===== src/rtl/multicycle_ctrl_if.sv =====
// Datapath-facing bundle of the multi-cycle controller: run/instruction/ready/flag inputs in,
// decoded control strobes and status out. master = controller, slave = datapath side.
interface multicycle_ctrl_if #(
    parameter int CNT_W = 16
);
    logic             run;
    logic [31:0]      ins;
    logic             imem_ready;
    logic             dmem_ready;
    logic             zero;
    logic             RegWrite;
    logic             ALUSrc;
    logic             Mem2Reg;
    logic             MemRead;
    logic             MemWrite;
    logic [2:0]       op;
    logic             pc_write;
    logic [1:0]       pc_sel;
    logic [31:0]      ir;
    logic [2:0]       state;
    logic             halted;
    logic             illegal;
    logic [CNT_W-1:0] retired;

    modport master (
        input  run, ins, imem_ready, dmem_ready, zero,
        output RegWrite, ALUSrc, Mem2Reg, MemRead, MemWrite, op, pc_write, pc_sel,
        output ir, state, halted, illegal, retired
    );

    modport slave (
        output run, ins, imem_ready, dmem_ready, zero,
        input  RegWrite, ALUSrc, Mem2Reg, MemRead, MemWrite, op, pc_write, pc_sel,
        input  ir, state, halted, illegal, retired
    );
endinterface


===== src/rtl/multicycle_ctrl.sv =====
// Multi-cycle control FSM, one state per clock: beq 3, R/I/store/jal 4, load 5 cycles with ready=1.
// FETCH stalls on imem_ready and MEM stalls on dmem_ready; illegal or zero instructions halt until reset.
module multicycle_ctrl #(
    parameter int CNT_W        = 16,
    parameter int HALT_ON_ZERO = 1
) (
    input  logic              clk,
    input  logic              reset,
    multicycle_ctrl_if.master bus
);
    typedef enum logic [2:0] {
        S_IDLE   = 3'd0,
        S_FETCH  = 3'd1,
        S_DECODE = 3'd2,
        S_EXEC   = 3'd3,
        S_MEM    = 3'd4,
        S_WB     = 3'd5,
        S_HALT   = 3'd6
    } state_t;

    localparam logic [6:0] OP_R   = 7'h33;
    localparam logic [6:0] OP_I   = 7'h13;
    localparam logic [6:0] OP_LD  = 7'h03;
    localparam logic [6:0] OP_ST  = 7'h23;
    localparam logic [6:0] OP_BEQ = 7'h63;
    localparam logic [6:0] OP_JAL = 7'h6F;

    localparam logic [2:0] ALU_AND = 3'b000;
    localparam logic [2:0] ALU_OR  = 3'b001;
    localparam logic [2:0] ALU_ADD = 3'b010;
    localparam logic [2:0] ALU_SUB = 3'b110;
    localparam logic [2:0] ALU_SLT = 3'b111;

    state_t           state_q, state_d, boundary_state;
    logic [31:0]      ir_q, ir_d;
    logic             halted_q, halted_d;
    logic             illegal_q, illegal_d;
    logic [CNT_W-1:0] retired_q;
    logic             retire;
    logic [6:0]       opc;
    logic             is_load;
    logic             is_sub;
    logic             legal;

    assign opc     = ir_q[6:0];
    assign is_load = (opc == OP_LD);
    assign is_sub  = (opc == OP_R) && (ir_q[31:25] == 7'h20);
    assign legal   = opc inside {OP_R, OP_I, OP_LD, OP_ST, OP_BEQ, OP_JAL};

    // run only matters between instructions; a drop mid-instruction lets it finish
    assign boundary_state = bus.run ? S_FETCH : S_IDLE;

    function automatic logic [2:0] alu_op(input logic [2:0] f3, input logic sub);
        case (f3)
            3'b000:  alu_op = sub ? ALU_SUB : ALU_ADD;
            3'b111:  alu_op = ALU_AND;
            3'b110:  alu_op = ALU_OR;
            3'b010:  alu_op = ALU_SLT;
            default: alu_op = ALU_ADD;
        endcase
    endfunction

    always_ff @(posedge clk or posedge reset) begin
        if (reset) begin
            state_q   <= S_IDLE;
            ir_q      <= '0;
            halted_q  <= 1'b0;
            illegal_q <= 1'b0;
            retired_q <= '0;
        end else begin
            state_q   <= state_d;
            ir_q      <= ir_d;
            halted_q  <= halted_d;
            illegal_q <= illegal_d;
            if (retire) retired_q <= retired_q + 1'b1;
        end
    end

    always_comb begin
        state_d      = state_q;
        ir_d         = ir_q;
        halted_d     = halted_q;
        illegal_d    = illegal_q;
        retire       = 1'b0;
        bus.RegWrite = 1'b0;
        bus.ALUSrc   = 1'b0;
        bus.Mem2Reg  = 1'b0;
        bus.MemRead  = 1'b0;
        bus.MemWrite = 1'b0;
        bus.op       = ALU_ADD;
        bus.pc_write = 1'b0;
        bus.pc_sel   = 2'd0;

        case (state_q)
            S_IDLE: if (bus.run) state_d = S_FETCH;
            S_FETCH: begin
                if (bus.imem_ready) begin
                    ir_d    = bus.ins;
                    state_d = S_DECODE;
                end
            end
            S_DECODE: begin
                if ((HALT_ON_ZERO != 0) && (ir_q == 32'd0)) begin
                    halted_d = 1'b1;
                    state_d  = S_HALT;
                end else if (legal) begin
                    state_d = S_EXEC;
                end else begin
                    illegal_d = 1'b1;
                    halted_d  = 1'b1;
                    state_d   = S_HALT;
                end
            end
            S_EXEC: begin
                bus.ALUSrc = !(opc == OP_R || opc == OP_BEQ);
                case (opc)
                    OP_R, OP_I: begin
                        bus.op  = alu_op(ir_q[14:12], is_sub);
                        state_d = S_WB;
                    end
                    OP_LD, OP_ST: state_d = S_MEM;
                    OP_JAL:       state_d = S_WB;
                    OP_BEQ: begin
                        bus.op       = ALU_SUB;
                        bus.pc_sel   = bus.zero ? 2'd1 : 2'd0;
                        bus.pc_write = 1'b1;
                        retire       = 1'b1;
                        state_d      = boundary_state;
                    end
                    default: state_d = S_HALT;
                endcase
            end
            S_MEM: begin
                bus.MemRead  = is_load;
                bus.MemWrite = !is_load;
                if (bus.dmem_ready) begin
                    if (is_load) begin
                        state_d = S_WB;
                    end else begin
                        bus.pc_write = 1'b1;
                        retire       = 1'b1;
                        state_d      = boundary_state;
                    end
                end
            end
            S_WB: begin
                bus.RegWrite = 1'b1;
                bus.Mem2Reg  = is_load;
                bus.pc_write = 1'b1;
                bus.pc_sel   = (opc == OP_JAL) ? 2'd2 : 2'd0;
                retire       = 1'b1;
                state_d      = boundary_state;
            end
            default: state_d = S_HALT;
        endcase
    end

    assign bus.ir      = ir_q;
    assign bus.state   = state_q;
    assign bus.halted  = halted_q;
    assign bus.illegal = illegal_q;
    assign bus.retired = retired_q;
endmodule

===== src/flat_wrapper.sv =====
// flat-port wrapper written by rule: the top's interface ports become plain ports
module multicycle_ctrl_flat 
#(
    parameter int CNT_W        = 16,
    parameter int HALT_ON_ZERO = 1
)
  (clk, reset, bus_run, bus_ins, bus_imem_ready, bus_dmem_ready, bus_zero, bus_RegWrite, bus_ALUSrc, bus_Mem2Reg, bus_MemRead, bus_MemWrite, bus_op, bus_pc_write, bus_pc_sel, bus_ir, bus_state, bus_halted, bus_illegal, bus_retired);
  multicycle_ctrl_if #(.CNT_W(CNT_W)) bus_i ();
  input  logic clk;
  input  logic reset;
  input wire logic [$bits(bus_i.run)-1:0] bus_run;
  input wire logic [$bits(bus_i.ins)-1:0] bus_ins;
  input wire logic [$bits(bus_i.imem_ready)-1:0] bus_imem_ready;
  input wire logic [$bits(bus_i.dmem_ready)-1:0] bus_dmem_ready;
  input wire logic [$bits(bus_i.zero)-1:0] bus_zero;
  output wire logic [$bits(bus_i.RegWrite)-1:0] bus_RegWrite;
  output wire logic [$bits(bus_i.ALUSrc)-1:0] bus_ALUSrc;
  output wire logic [$bits(bus_i.Mem2Reg)-1:0] bus_Mem2Reg;
  output wire logic [$bits(bus_i.MemRead)-1:0] bus_MemRead;
  output wire logic [$bits(bus_i.MemWrite)-1:0] bus_MemWrite;
  output wire logic [$bits(bus_i.op)-1:0] bus_op;
  output wire logic [$bits(bus_i.pc_write)-1:0] bus_pc_write;
  output wire logic [$bits(bus_i.pc_sel)-1:0] bus_pc_sel;
  output wire logic [$bits(bus_i.ir)-1:0] bus_ir;
  output wire logic [$bits(bus_i.state)-1:0] bus_state;
  output wire logic [$bits(bus_i.halted)-1:0] bus_halted;
  output wire logic [$bits(bus_i.illegal)-1:0] bus_illegal;
  output wire logic [$bits(bus_i.retired)-1:0] bus_retired;
  assign bus_i.run = bus_run;
  assign bus_i.ins = bus_ins;
  assign bus_i.imem_ready = bus_imem_ready;
  assign bus_i.dmem_ready = bus_dmem_ready;
  assign bus_i.zero = bus_zero;
  assign bus_RegWrite = bus_i.RegWrite;
  assign bus_ALUSrc = bus_i.ALUSrc;
  assign bus_Mem2Reg = bus_i.Mem2Reg;
  assign bus_MemRead = bus_i.MemRead;
  assign bus_MemWrite = bus_i.MemWrite;
  assign bus_op = bus_i.op;
  assign bus_pc_write = bus_i.pc_write;
  assign bus_pc_sel = bus_i.pc_sel;
  assign bus_ir = bus_i.ir;
  assign bus_state = bus_i.state;
  assign bus_halted = bus_i.halted;
  assign bus_illegal = bus_i.illegal;
  assign bus_retired = bus_i.retired;
  multicycle_ctrl #(.CNT_W(CNT_W), .HALT_ON_ZERO(HALT_ON_ZERO)) u_core (.clk(clk), .reset(reset), .bus(bus_i));
endmodule

===== config.mk =====
export PLATFORM = asap7
export DESIGN_NAME = multicycle_ctrl_flat
export DESIGN_NICKNAME = d
export VERILOG_FILES = /design/src/rtl/multicycle_ctrl_if.sv /design/src/rtl/multicycle_ctrl.sv /design/src/flat_wrapper.sv
export SDC_FILE = /design/constraint.sdc
export NUM_CORES = 1
export LEC_CHECK = 0
export BUFFER_PORTS_ARGS = -buffer_cell BUFx2_ASAP7_75t_R
export CAP_MARGIN = 20
export CORE_MARGIN = 1.2
export CORE_UTILIZATION = 53
export CORNER = BC
export DETAILED_ROUTE_END_ITERATION = 6
export PLACE_DENSITY = 0.82
export SLEW_MARGIN = 15
export SYNTH_ARGS = -nofsm -noshare
export SYNTH_HDL_FRONTEND = slang
export SYNTH_SLANG_ARGS = --single-unit

===== constraint.sdc =====
# times in ps, capacitances in fF
create_clock -name clk -period 230 [get_ports clk]
set_input_delay 46 -clock clk [delete_from_list [all_inputs] [get_ports clk]]
set_output_delay 46 -clock clk [all_outputs]
set_load 5 [all_outputs]

# After elaboration in Yosys (flattened, before gate mapping)
# Cells that the tools add are included.
# Widths: inputs -> output; s select.
[word_totals] output_inout_bits=64 memories=0 reg_bits=53 mem_bits_rw=0 latchBits=0 mem_bits_ro=0
[op_classes] n_bitwise=2 shifts=0 n_lt_le_gt_ge=0 n_eq_ne=19 n_reduce_logical=15 n_mul=0 addsub=1 mux=28 n_div=0
[op_table] operator="$logic_not 32->1" n=1
[op_table] operator="$mux 3" n=8
[op_table] operator="$eq 7x6->1 const B" n=3
[op_table] operator="$pmux 3 s6" n=1
[op_table] operator="$add 16x1->16 const B" n=1
[op_table] operator="$eq 7x7->1 const B" n=2
[op_table] operator="$eq 3x3->1 const B" n=4
[op_table] operator="$mux 1" n=12
[op_table] operator="$pmux 3 s4" n=1
[op_table] operator="$eq 3x2->1 const B" n=3
[op_table] operator="$pmux 3 s3" n=1
[op_table] operator="$ne 2x2->1 const B" n=4
[op_table] operator="$eq 7x2->1 const B" n=1
[op_table] operator="$eq 7x5->1 const B" n=1
[op_table] operator="$logic_not 3->1" n=2
[op_table] operator="$pmux 3 s2" n=1
[op_table] operator="$reduce_and 3->1" n=2
[op_table] operator="$reduce_bool 6->1" n=1
[op_table] operator="$mux 2" n=2
[op_table] operator="$pmux 2 s2" n=1
[op_table] operator="$reduce_and 2->1" n=2
[op_table] operator="$reduce_or 2->1" n=2
[op_table] operator="$eq 3x1->1 const B" n=1
[op_table] operator="$pmux 1 s3" n=1
[op_table] operator="other kinds (5)" n=7

# Logic depth before layout (Yosys ltp)
# Gate-level depths: netlist of the first run.
[depth] ltp_word=6 mapped_depth=7 ltp_nobuf=5

# Worst setup path after synthesis of the first run
# Ideal clock, no wire load.
[synth_path] path_kind="register to output" from="reg u_core.state_q[0] (netlist: u_core.bus.state[0])" to="out bus_op[1]" stages_incl_launch_ff=7 arrival_ps=172.0 path_slack_ps=12.0 path_buffers=1 path_cell_list="DFFASRHQNx1 BUFx8 INVx2 AND3x1 AND2x2 INVx1 OR4x1"
[synth_via] elab_chain_len=2
[synth_rtl] item="start: declaration" line="multicycle_ctrl.sv:34" text="state_t state_q, state_d, boundary_state;"
[synth_rtl] item="start signal: assignment" line="multicycle_ctrl.sv:71" text="state_q <= state_d;"
[synth_rtl] item="$eq 3x2->1" line="multicycle_ctrl.sv:94" text="case (state_q)"
[synth_rtl] item="$mux 3" line="multicycle_ctrl.sv:94"
[synth_rtl] item="end: declaration" line="flat_wrapper.sv:21" text="output wire logic [$bits(bus_i.op)-1:0] bus_op;"
# Every way passes these cells.

# Worst setup path after layout of the first run
[layout_path] from="reg u_core.ir_q[2] (netlist: u_core.bus.ir[2])" to="out bus_op[1]"
[layout_via] elab_chain_len=4
[layout_rtl] item="start: declaration" line="multicycle_ctrl.sv:35" text="logic [31:0] ir_q, ir_d;"
[layout_rtl] item="start signal: assignment" line="multicycle_ctrl.sv:72" text="ir_q <= ir_d;"
[layout_rtl] item="$eq 7x6->1 / $eq 7x5->1 (equally long branches)" line="multicycle_ctrl.sv:116" text="case (opc)"
[layout_rtl] item="$reduce_or 2->1"
[layout_rtl] item="$pmux 3 s2 *" line="multicycle_ctrl.sv:116"
[layout_rtl] item="$mux 3 *" line="multicycle_ctrl.sv:94"
# Every way passes the cells marked *; elsewhere a longest branch is shown, timed or not.

==> impl_metrics.py, run 1 <==
metrics = {
    "global_routing": {
        "grt_max_degree": 54,
        "grt_pass1_vias": 3266,
        "grt_first_pass_wirelength_um": 1495,
        "gr-total-overflow": 0,
        "grt_util_all_layers_pct": 8.511,
    },
    "timing": {
        "finalHoldViolCount": 0,
        "slew_headroom_pct": 63.72,
        "worst_slack_ps": -27.88,
        "worst_slew_pin_slew_ps": 116.1,
        "totalNegativeSetupSlack_ps": -179.2,
        "finalSetupViolCount": 10,
        "fmax_mhz": 3878,
        "slew_viol_final": 0,
        "rsz0062_at_grt": "yes",
        "clock_skew_ps": 5.160,
        "period_share_pct": 112.1,
        "period_minus_slack_ps": 257.9,
    },
    "die": {
        "core_um2": 80.35,
        "ios": 102,
        "rows": 33,
        "start_util_pct": 54.18,
        "dieArea_um2": 131.4,
        "die-width_um": 11.46,
        "chipHeight_um": 11.46,
    },
    "routing": {
        "dr_wl_m4_um": 102,
        "dr.pass1.iters": 4,
        "drt-wirelength-per-cell_um": 1.651,
        "routed_wl_um": 921,
        "highest_layer": "M5",
        "m2Wirelength_um": 309,
        "vias_per_cell": 5.943,
        "post-route-drc-count": 0,
        "wl_m3_um": 463,
        "via_count": 3316,
        "ant_nets": 0,
        "drt-initial-drc-count": 85,
    },
    "clock_tree": {
        "numClockSinks": 53,
        "cts_tree": "done",
        "cts-root-buf": "BUFx2",
        "htreeDepth": 2,
        "clkTransAtPathRegs_ps": 38,
        "ctsLongestPathBuffers": 2,
        "clkLatencyLatePin_ps": 44,
        "cts_buffers": 5,
    },
    "setup_path": {
        "crit_chain": "NAND2x1, OR5x1, AND2x2, INVx1, OR4x1, BUFx3",
        "critPathCaptureType": "output pin",
        "start_kind": "register",
        "cp_slowest_cell": "DFFASRHQNx1",
        "worstPathArrival_ps": 212,
        "critPathMaxFanout": 4,
        "crit_required_ps": 184,
        "crit_buf_inv": 2,
        "cpPeakStageDelay_ps": 64,
        "cp_top_family": "simple AND/OR/NAND/NOR gates",
        "critPathKind": "register to output pin",
    },
    "synth": {
        "synth-async-reset-ratio_pct": 100.0,
        "synth_warnings": 1,
        "syn-cell-area_um2": 43.54,
        "avgSynthCellArea_um2": 0.1404,
        "yosys.area.top_type_share_pct": 46.15,
        "yosysSeqAreaShare_pct": 46.15,
        "netlist_instances": 310,
        "yosys.area.top_type": "DFFASRHQNx1",
        "synth_cell_types": 35,
        "yosys_register_bits": 53,
        "synth_area_leaders": "DFFASRHQNx1 46%, OA21x2 10%, NAND2x1 7.4%",
        "synth_ff_type": "DFFASRHQNx1",
    },
    "min_path": {
        "min_path_type": "input pin to register",
    },
    "flow_run": {
        "maxCapViolCount": 0,
    },
    "final_layout": {
        "nets": 529,
        "syn2layout_area_growth_pct": 35.06,
        "nFillCells": 423,
        "drive_gt1_share_pct": 46.54,
        "fin_area_um2": 58.80,
        "post-route-util_pct": 73.18,
        "antenna_cells": 0,
        "stdcell_count": 558,
    },
    "outcome": {
        "violations": "setup timing",
        "outcome": "complete, but fails checks",
    },
    "placed_design": {
        "pre_cts_ws_ps": 10.25,
        "gp_congestion": 0.5773,
        "dp_cells": 531,
        "post_dp_cell_area_um2": 55.11,
        "dp_hpwl_um": 726.8,
        "io_buffers": 101,
    },
    "power_and_ir_drop": {
        "irDropWorstVdd_v": 0.007108,
        "powerDensity_nw_per_um2": 36050,
        "cellLeakagePower_uw": 0.03317,
    },
}
-- cell type report --
type | count | area (um^2) | area share, %
Sequential cell | 53 | 20.09 | 34.17
Multi-Input combinational cell | 178 | 19.29 | 32.80
Timing Repair Buffer | 136 | 11.24 | 19.12
Inverter | 64 | 2.945 | 5.009
Tie cell | 53 | 2.318 | 3.942
Tap cell | 66 | 1.925 | 3.273
Clock buffer | 6 | 0.5978 | 1.017
Clock inverter | 2 | 0.3937 | 0.6695
-- Yosys cell counts, types with 3 or more instances --
library cell,instances
AND3x1,7
INVx1,59
NAND2x1,37
INVx2,4
OR4x1,5
OA211x2,10
NOR2x1,12
OA21x2,44
XNOR2x2,5
BUFx2,8
OR5x1,4
AND2x2,5
XNOR2x1,11
BUFx6f,4
OR3x1,7
DFFASRHQNx1,53
AO21x1,5
AND5x1,3
AND4x1,10
-- power by group --
group | switching (uW) | internal (uW) | total (uW)
Clock | 118 | 67.5 | 186
Sequential | 175 | 559 | 734
Combinational | 634 | 566 | 1200
Total | 927 | 1190 | 2120
-- stage by stage --
step | hold slack [ps] | power, uW
floorplan | 38.26 | 1573
global placement | 39.31 | 1833
detailed placement | 39.83 | 1845
CTS | 12.21 | 2106
global route | 9.245 | 2184
finish | 12.36 | 2120
-- registers in the layout, summed over array words and instances, names as in the netlist --
name	cells
u_core.bus.ir	32
u_core.bus.illegal	1
u_core.bus.retired	16
u_core.bus.state	3
u_core.bus.halted	1
-- per-layer routing --
layer	GRT usage [%]	up-vias
M1	-	1292
M2	17.42	1744
M3	17.76	222
M4	3.680	58
M5	2.718	0
M6	0	0
M7	0	-
-- placed cells by master (no fill, tap or decap), types with 5 or more instances in the layout --
cell / instances
BUFx6f: 11
XNOR2x2: 5
NAND2x1: 37
XNOR2x1: 11
OR3x1: 7
DFFASRHQNx1: 53
OA211x2: 10
OA21x2: 44
TIEHIx1: 53
AND3x1: 7
INVx1: 57
INVx2: 6
NOR2x1: 9
BUFx3: 36
AND4x1: 10
AND2x2: 5
BUFx2: 94
-- cell families after synthesis --
logic type | Yosys count | share of synthesized area (%)
flops | 53 | 46.15
other cells | 1 | 0.1005
xor+xnor | 17 | 6.631
simple gates | 97 | 21.30
buf+inv | 78 | 10.05
compound gates | 64 | 15.77
-- worst paths after layout --
path                                                          from                                 end  slack, ps  cells after the start
worst min-delay path                                   bus_ins[27]       u_core.bus.ir[27]$_DFFE_PP0P_         12                      2
min in group asynchronous                                    reset   u_core.bus.retired[1]$_DFFE_PP0P_         27                      3
worst max register to register        u_core.bus.ir[2]$_DFFE_PP0P_     u_core.bus.state[1]$_DFFE_PP0P_          6                      8
max in group asynchronous                                    reset        u_core.bus.ir[3]$_DFFE_PP0P_        169                      3
worst min register to register  u_core.bus.retired[15]$_DFFE_PP0P_  u_core.bus.retired[15]$_DFFE_PP0P_         40                      1
worst max-delay path                  u_core.bus.ir[2]$_DFFE_PP0P_                           bus_op[1]        -28                      6
-- worst reg2reg max path, stage by stage (launching register included) --
cell and delay (ps):
DFFASRHQNx1 64, BUFx3 25, BUFx6f 14, BUFx3 12, XOR2x2 18, OR4x1 26
AO21x2 23, OR3x1 22, AO32x1 22
-- what timing repair did --
action,CTS,global route
resized for setup,23,10
setup buffers,16,3
hold buffers,0,0
pin swaps,17,5
setup endpoints to repair,11,14
No activity file was read; power rests on OpenSTA's default activity.
==> run 2: changes to the inputs <==
--- a/config.mk
+++ b/config.mk
@@ -5,13 +5,14 @@
 export SDC_FILE = /design/constraint.sdc
 export NUM_CORES = 1
 export LEC_CHECK = 0
+export ABC_AREA = 1
 export BUFFER_PORTS_ARGS = -buffer_cell BUFx2_ASAP7_75t_R
-export CAP_MARGIN = 20
 export CORE_MARGIN = 1.2
 export CORE_UTILIZATION = 53
 export CORNER = BC
 export DETAILED_ROUTE_END_ITERATION = 6
 export PLACE_DENSITY = 0.82
+export RECOVER_POWER = 100
 export SLEW_MARGIN = 15
 export SYNTH_ARGS = -nofsm -noshare
 export SYNTH_HDL_FRONTEND = slang
==> impl_metrics.py, run 2 <==
metrics = {
    "outcome": {
        "outcome": "complete, but fails checks",
        "violations": "setup timing",
    },
    "routing": {
        "m2Wirelength_um": 320,
        "drt-wirelength-per-cell_um": 1.729,
        "dr.pass1.iters": 3,
        "vias_per_cell": 6.090,
        "drt-initial-drc-count": 74,
        "routed_wl_um": 1039,
        "post-route-drc-count": 0,
        "dr_wl_m4_um": 145,
        "wl_m3_um": 527,
        "via_count": 3660,
        "ant_nets": 0,
    },
    "setup_path": {
        "cpPeakStageDelay_ps": 58,
        "regToRegEndpoint": "u_core.bus.retired[7]$_DFFE_PP0P_",
        "critPathCaptureType": "output pin",
        "rr_worst_depth": 11,
        "cp_common_cell": "NAND2x2",
        "cp-startpoint": "u_core.bus.ir[0]$_DFFE_PP0P_",
        "rr_startpoint": "u_core.bus.state[1]$_DFFE_PP0P_",
        "start_kind": "register",
        "crit_required_ps": 184,
        "critPathMaxFanout": 4,
        "r2r_slack_ps": -12,
        "crit_chain": "INVx3, NAND2x2, NOR2x2, NAND2x2, OR4x1, OAI21x1, BUFx3",
        "critPathKind": "register to output pin",
        "cp_slowest_cell": "DFFASRHQNx1",
        "worstPathArrival_ps": 204,
    },
    "synth": {
        "yosys_register_bits": 53,
        "synth_area_leaders": "DFFASRHQNx1 45%, AND3x1 9.0%, AO21x1 7.4%",
        "yosysSeqAreaShare_pct": 44.80,
        "synth_adder_area_share_pct": 0,
        "synth_compound_area_share_pct": 13.52,
        "syn-cell-area_um2": 44.85,
        "yosysMostFrequentCell": "INVx1",
        "synthXorXnorAreaFrac_pct": 3.609,
        "yosys.area.top_type_share_pct": 44.80,
        "synth_simple_gate_area_share_pct": 28.35,
        "synth_top_cells_by_count": "58 x INVx1, 53 x DFFASRHQNx1, 46 x AND3x1, 38 x AO21x1, 37 x NAND2x1",
        "synth_cell_types": 29,
        "yosys.area.top_type": "DFFASRHQNx1",
        "synth_warnings": 1,
        "synth_comb_area_leader": "simple AND/OR/NAND/NOR gates",
        "synth_ff_type": "DFFASRHQNx1",
        "avgSynthCellArea_um2": 0.1319,
        "synth-async-reset-ratio_pct": 100.0,
        "netlist_instances": 340,
    },
    "placed_design": {
        "io_buffers": 101,
        "post_dp_cell_area_um2": 56.60,
        "gp_congestion": 0.5060,
        "dp_hpwl_um": 779.7,
        "dp_cells": 560,
    },
    "final_layout": {
        "antenna_cells": 0,
        "largest_reg_flops": 32,
        "fin_area_um2": 60.78,
        "drive_gt1_share_pct": 36.64,
        "nets": 572,
        "seq_area_um2": 20.09,
        "final_common_cell": "BUFx2",
        "syn2layout_area_growth_pct": 35.53,
        "post-route-util_pct": 74.75,
        "mostFrequentLayoutCells": "113 x BUFx2, 57 x INVx1, 53 x DFFASRHQNx1, 53 x TIEHIx1, 43 x AND3x1",
        "stdcell_count": 601,
        "nFillCells": 428,
        "multi_input_area_um2": 21.08,
    },
    "global_routing": {
        "grt_util_all_layers_pct": 9.355,
        "grt_max_degree": 54,
        "grt_pass1_vias": 3545,
        "grt_first_pass_wirelength_um": 1669,
        "gr-total-overflow": 0,
    },
    "timing": {
        "slew_viol_final": 0,
        "period_minus_slack_ps": 250.4,
        "slew_headroom_pct": 45.39,
        "finalHoldViolCount": 0,
        "fmax_mhz": 3993,
        "whs_ps": 19.31,
        "period_share_pct": 108.9,
        "rsz0062_at_grt": "yes",
        "finalSetupViolCount": 15,
        "worst_slack_ps": -20.43,
        "worst_slew_pin_slew_ps": 174.8,
        "clock_skew_ps": 4.330,
    },
    "die": {
        "dieArea_um2": 134.5,
        "core_um2": 81.31,
        "start_util_pct": 55.15,
        "die-width_um": 11.60,
        "rows": 33,
        "ios": 102,
        "chipHeight_um": 11.60,
    },
    "min_path": {
        "whs_path_depth": 3,
        "hold_start": "bus_ins[0]",
        "min_path_type": "input pin to register",
        "hold_path_end": "u_core.bus.ir[0]$_DFFE_PP0P_",
    },
    "clock_tree": {
        "ctsLongestPathBuffers": 2,
        "clkTransAtPathRegs_ps": 37,
        "cts_tree": "done",
        "clkLatencyLatePin_ps": 43,
        "numClockSinks": 53,
        "cts_buffers": 5,
        "cts-root-buf": "BUFx2",
        "htreeDepth": 2,
    },
    "power_and_ir_drop": {
        "irDropWorstVdd_v": 0.008096,
        "cellLeakagePower_uw": 0.03257,
        "powerDensity_nw_per_um2": 34200,
    },
    "flow_run": {
        "maxCapViolCount": 0,
    },
}
## run 2: changes by cell type after synthesis, moves of 5 or more
cell	change
AND3x1	+39
AND4x1	-5
AO21x1	+33
AOI21x1	+10
NOR2x1	+11
OA211x2	-10
OA21x2	-43
OAI21x1	+9
OR3x1	-5
XNOR2x1	-11
XNOR2x2	-5
XOR2x2	+8
## run 2: worst max-delay path by stage
stage,end
2_1_floorplan,bus_op[1]
5_1_grt,bus_op[2]
4_1_cts,bus_op[2]
3_5_place_dp,bus_op[1]
3_3_place_gp,bus_op[1]
6_report,bus_op[2]
## run 2: kinds of logic after synthesis
group	count (synthesis)
DFF	53
and+or+nand+nor	135
xor gates and xnor gates	10
AOI/OAI and AO/OA	62
other	1
buffers and inverters	79
## run 2: timing repair
item | in CTS | in global routing
pin swaps | 12 | 12
hold buffers | 0 | 0
setup buffers | 22 | 11
resized for setup | 31 | 5
setup endpoints to repair | 10 | 10
## run 2: power by group
part,internal [uW],switching (uW)
Clock,39.6,118
Sequential,511,106
Combinational,543,761
## run 2: per-layer routing
layer  track usage [%]  share of wire [%]
M2               19.19                 31
M3               19.68                 51
M4               4.237                 14
M5               2.610                4.3
M6                   0                  0
M7                   0                  0
## run 2: cell type report
| class | instances | share of cell area (%) |
|---|---|---|
| clock buffer | 5 | 0.5997 |
| clock inverter | 3 | 0.4078 |
| inverter | 66 | 5.133 |
| multi-input combinational | 207 | 34.68 |
| sequential | 53 | 33.05 |
| tap | 66 | 3.166 |
| tie | 53 | 3.814 |
| timing repair buffer | 148 | 19.14 |
## run 2: per-stage QoR
| stage | power, uW | setup TNS (ps) | setup WS (ps) |
|---|---|---|---|
| 2_1_floorplan | 1524 | 0 | 5.934 |
| 3_3_place_gp | 1774 | 0 | 5.949 |
| 3_5_place_dp | 1786 | 0 | 4.514 |
| 4_1_cts | 2051 | -82.96 | -17.10 |
| 5_1_grt | 2149 | -280.3 | -26.91 |
| 6_report | 2079 | -148.5 | -20.43 |
## run 2: worst max-delay path: cells and delay by family, from the launching register on
kind	cells	cell delay [ps]
and+or+nand+nor	4	61
DFF	1	58
buffers and inverters	2	30
AOI/OAI and AO/OA	1	10
==> run 3: changes to the inputs <==
--- a/config.mk
+++ b/config.mk
@@ -13,6 +13,7 @@
 export DETAILED_ROUTE_END_ITERATION = 6
 export PLACE_DENSITY = 0.82
 export RECOVER_POWER = 100
+export SKIP_CTS_REPAIR_TIMING = 1
 export SLEW_MARGIN = 15
 export SYNTH_ARGS = -nofsm -noshare
 export SYNTH_HDL_FRONTEND = slang
==> constraint.sdc (replaced) <==
# times in ps, capacitances in fF
create_clock -name clk -period 260 [get_ports clk]
set_input_delay 52 -clock clk [delete_from_list [all_inputs] [get_ports clk]]
set_output_delay 52 -clock clk [all_outputs]
set_load 5 [all_outputs]
==> impl_metrics.py, run 3 (synthesis gave the netlist of run 2 again) <==
metrics = {
    "clock_tree": {
        "cts_buffers": 5,
        "htreeDepth": 2,
        "numClockSinks": 53,
        "clkLatencyLatePin_ps": 44,
        "clkTransAtPathRegs_ps": 38,
        "ctsLongestPathBuffers": 2,
        "cts_tree": "done",
        "cts-root-buf": "BUFx2",
    },
    "routing": {
        "drt-initial-drc-count": 73,
        "routed_wl_um": 1015,
        "dr.pass1.iters": 3,
        "post-route-drc-count": 0,
        "ant_nets": 0,
        "vias_per_cell": 6.247,
        "via_count": 3642,
        "drt-wirelength-per-cell_um": 1.741,
    },
    "setup_path": {
        "regToRegEndpoint": "u_core.bus.retired[2]$_DFFE_PP0P_",
        "r2r_slack_ps": 31,
        "endpoint": "bus_op[1]",
        "critPathCaptureType": "output pin",
        "cp-startpoint": "u_core.bus.state[1]$_DFFE_PP0P_",
        "worstPathArrival_ps": 209,
        "critPathMaxFanout": 4,
        "critPathKind": "register to output pin",
        "rr_worst_depth": 9,
        "crit_required_ps": 208,
        "start_kind": "register",
        "rr_startpoint": "u_core.bus.state[2]$_DFFE_PP0P_",
    },
    "timing": {
        "fmax_mhz": 3833,
        "period_minus_slack_ps": 260.9,
        "worst_slack_ps": -0.9084,
        "slew_headroom_pct": 71.61,
        "worst_slew_pin_slew_ps": 90.85,
        "finalSetupViolCount": 2,
        "clock_skew_ps": 5.516,
        "period_share_pct": 100.3,
        "finalHoldViolCount": 0,
        "slew_viol_final": 0,
        "rsz0062_at_grt": "yes",
        "whs_ps": 24.11,
    },
    "final_layout": {
        "drive_gt1_share_pct": 34.43,
        "antenna_cells": 0,
        "mostFrequentLayoutCells": "105 x BUFx2, 56 x INVx1, 53 x DFFASRHQNx1, 53 x TIEHIx1, 45 x AND3x1",
        "stdcell_count": 583,
        "final_common_cell": "BUFx2",
        "syn2layout_area_growth_pct": 31.86,
        "largest_reg_flops": 32,
        "nets": 554,
    },
    "placed_design": {
        "io_buffers": 101,
        "gp_congestion": 0.5202,
        "dp_hpwl_um": 785.1,
        "dp_cells": 555,
        "pre_cts_ws_ps": 27.69,
    },
    "die": {
        "core_um2": 81.31,
        "ios": 102,
        "chipHeight_um": 11.60,
        "die-width_um": 11.60,
        "dieArea_um2": 134.5,
        "start_util_pct": 55.15,
        "rows": 33,
    },
    "outcome": {
        "outcome": "complete, but fails checks",
        "violations": "setup timing",
    },
    "min_path": {
        "whs_path_depth": 3,
        "min_path_type": "input pin to register",
    },
    "power_and_ir_drop": {
        "powerDensity_nw_per_um2": 30230,
        "irDropWorstVdd_v": 0.006752,
        "cellLeakagePower_uw": 0.03102,
        "power_uw": 1788,
    },
    "global_routing": {
        "grt_max_degree": 29,
        "grt_first_pass_wirelength_um": 1531,
        "grt_util_all_layers_pct": 8.611,
        "grt_pass1_vias": 3319,
        "gr-total-overflow": 0,
    },
    "flow_run": {
        "maxCapViolCount": 0,
    },
}
==> run 3: cell types whose count changed in the layout (fill, tap and decap cells not counted), moves of 2 or more <==
cell,change
BUFx2,-8
BUFx3,-7
AND3x1,+2
AND3x4,-2
NAND2x1,-2
NAND2x2,+2
==> run 3: per-layer routing <==
metal,part of all wire (%),wire length (um),global-route usage [%]
M2,32,326,18.35
M3,50,505,17.37
M4,14,138,3.825
M5,4.3,44,2.701
M6,0,0,0
M7,0,0,0
==> run 3: worst min path at each step <==
stage               slack [ps]                     startpoint                             to
CTS                         25                     bus_ins[8]   u_core.bus.ir[8]$_DFFE_PP0P_
global route                22                     bus_ins[9]   u_core.bus.ir[9]$_DFFE_PP0P_
global placement            37  u_core.bus.halted$_DFFE_PP0P_  u_core.bus.halted$_DFFE_PP0P_
finish                      24                     bus_ins[8]   u_core.bus.ir[8]$_DFFE_PP0P_
detailed placement          37  u_core.bus.halted$_DFFE_PP0P_  u_core.bus.halted$_DFFE_PP0P_
floorplan                   36  u_core.bus.halted$_DFFE_PP0P_  u_core.bus.halted$_DFFE_PP0P_
==> run 3: final cells by class <==
type	instances	area (um^2)
tap	66	1.925
tie	53	2.318
sequential	53	20.09
fill	414	22.18
inverter	66	3.135
clock buffer	6	0.4374
multi-input combinational	207	20.95
timing repair buffer	130	10.10
clock inverter	2	0.1750
==> run 3: power by group <==
group	total, uW	switching (uW)	leakage [uW]	internal (uW)
clock	139	102	0.000391	37.3
combinational	1090	651	0.0246	440
sequential	558	106	0.00604	452
total	1790	859	0.0310	929
==> run 3: metrics by stage <==
stage | TNS, ps | utilization (%) | cell area (um^2)
4_1_cts | -65.30 | 69.59 | 56.59
3_5_place_dp | 0 | 68.84 | 55.97
6_report | -1.695 | 72.73 | 59.14
5_1_grt | -25.29 | 72.73 | 59.14
2_1_floorplan | 0 | - | 47.12
3_3_place_gp | 0 | 68.84 | 55.97
==> run 3: critical path, cell delays in order (launching register included) <==
cell and delay [ps]:
DFFASRHQNx1 61, INVx3 12, AND3x4 22, INVx3 8, AO21x2 22, OR4x1 23, BUFx3 17
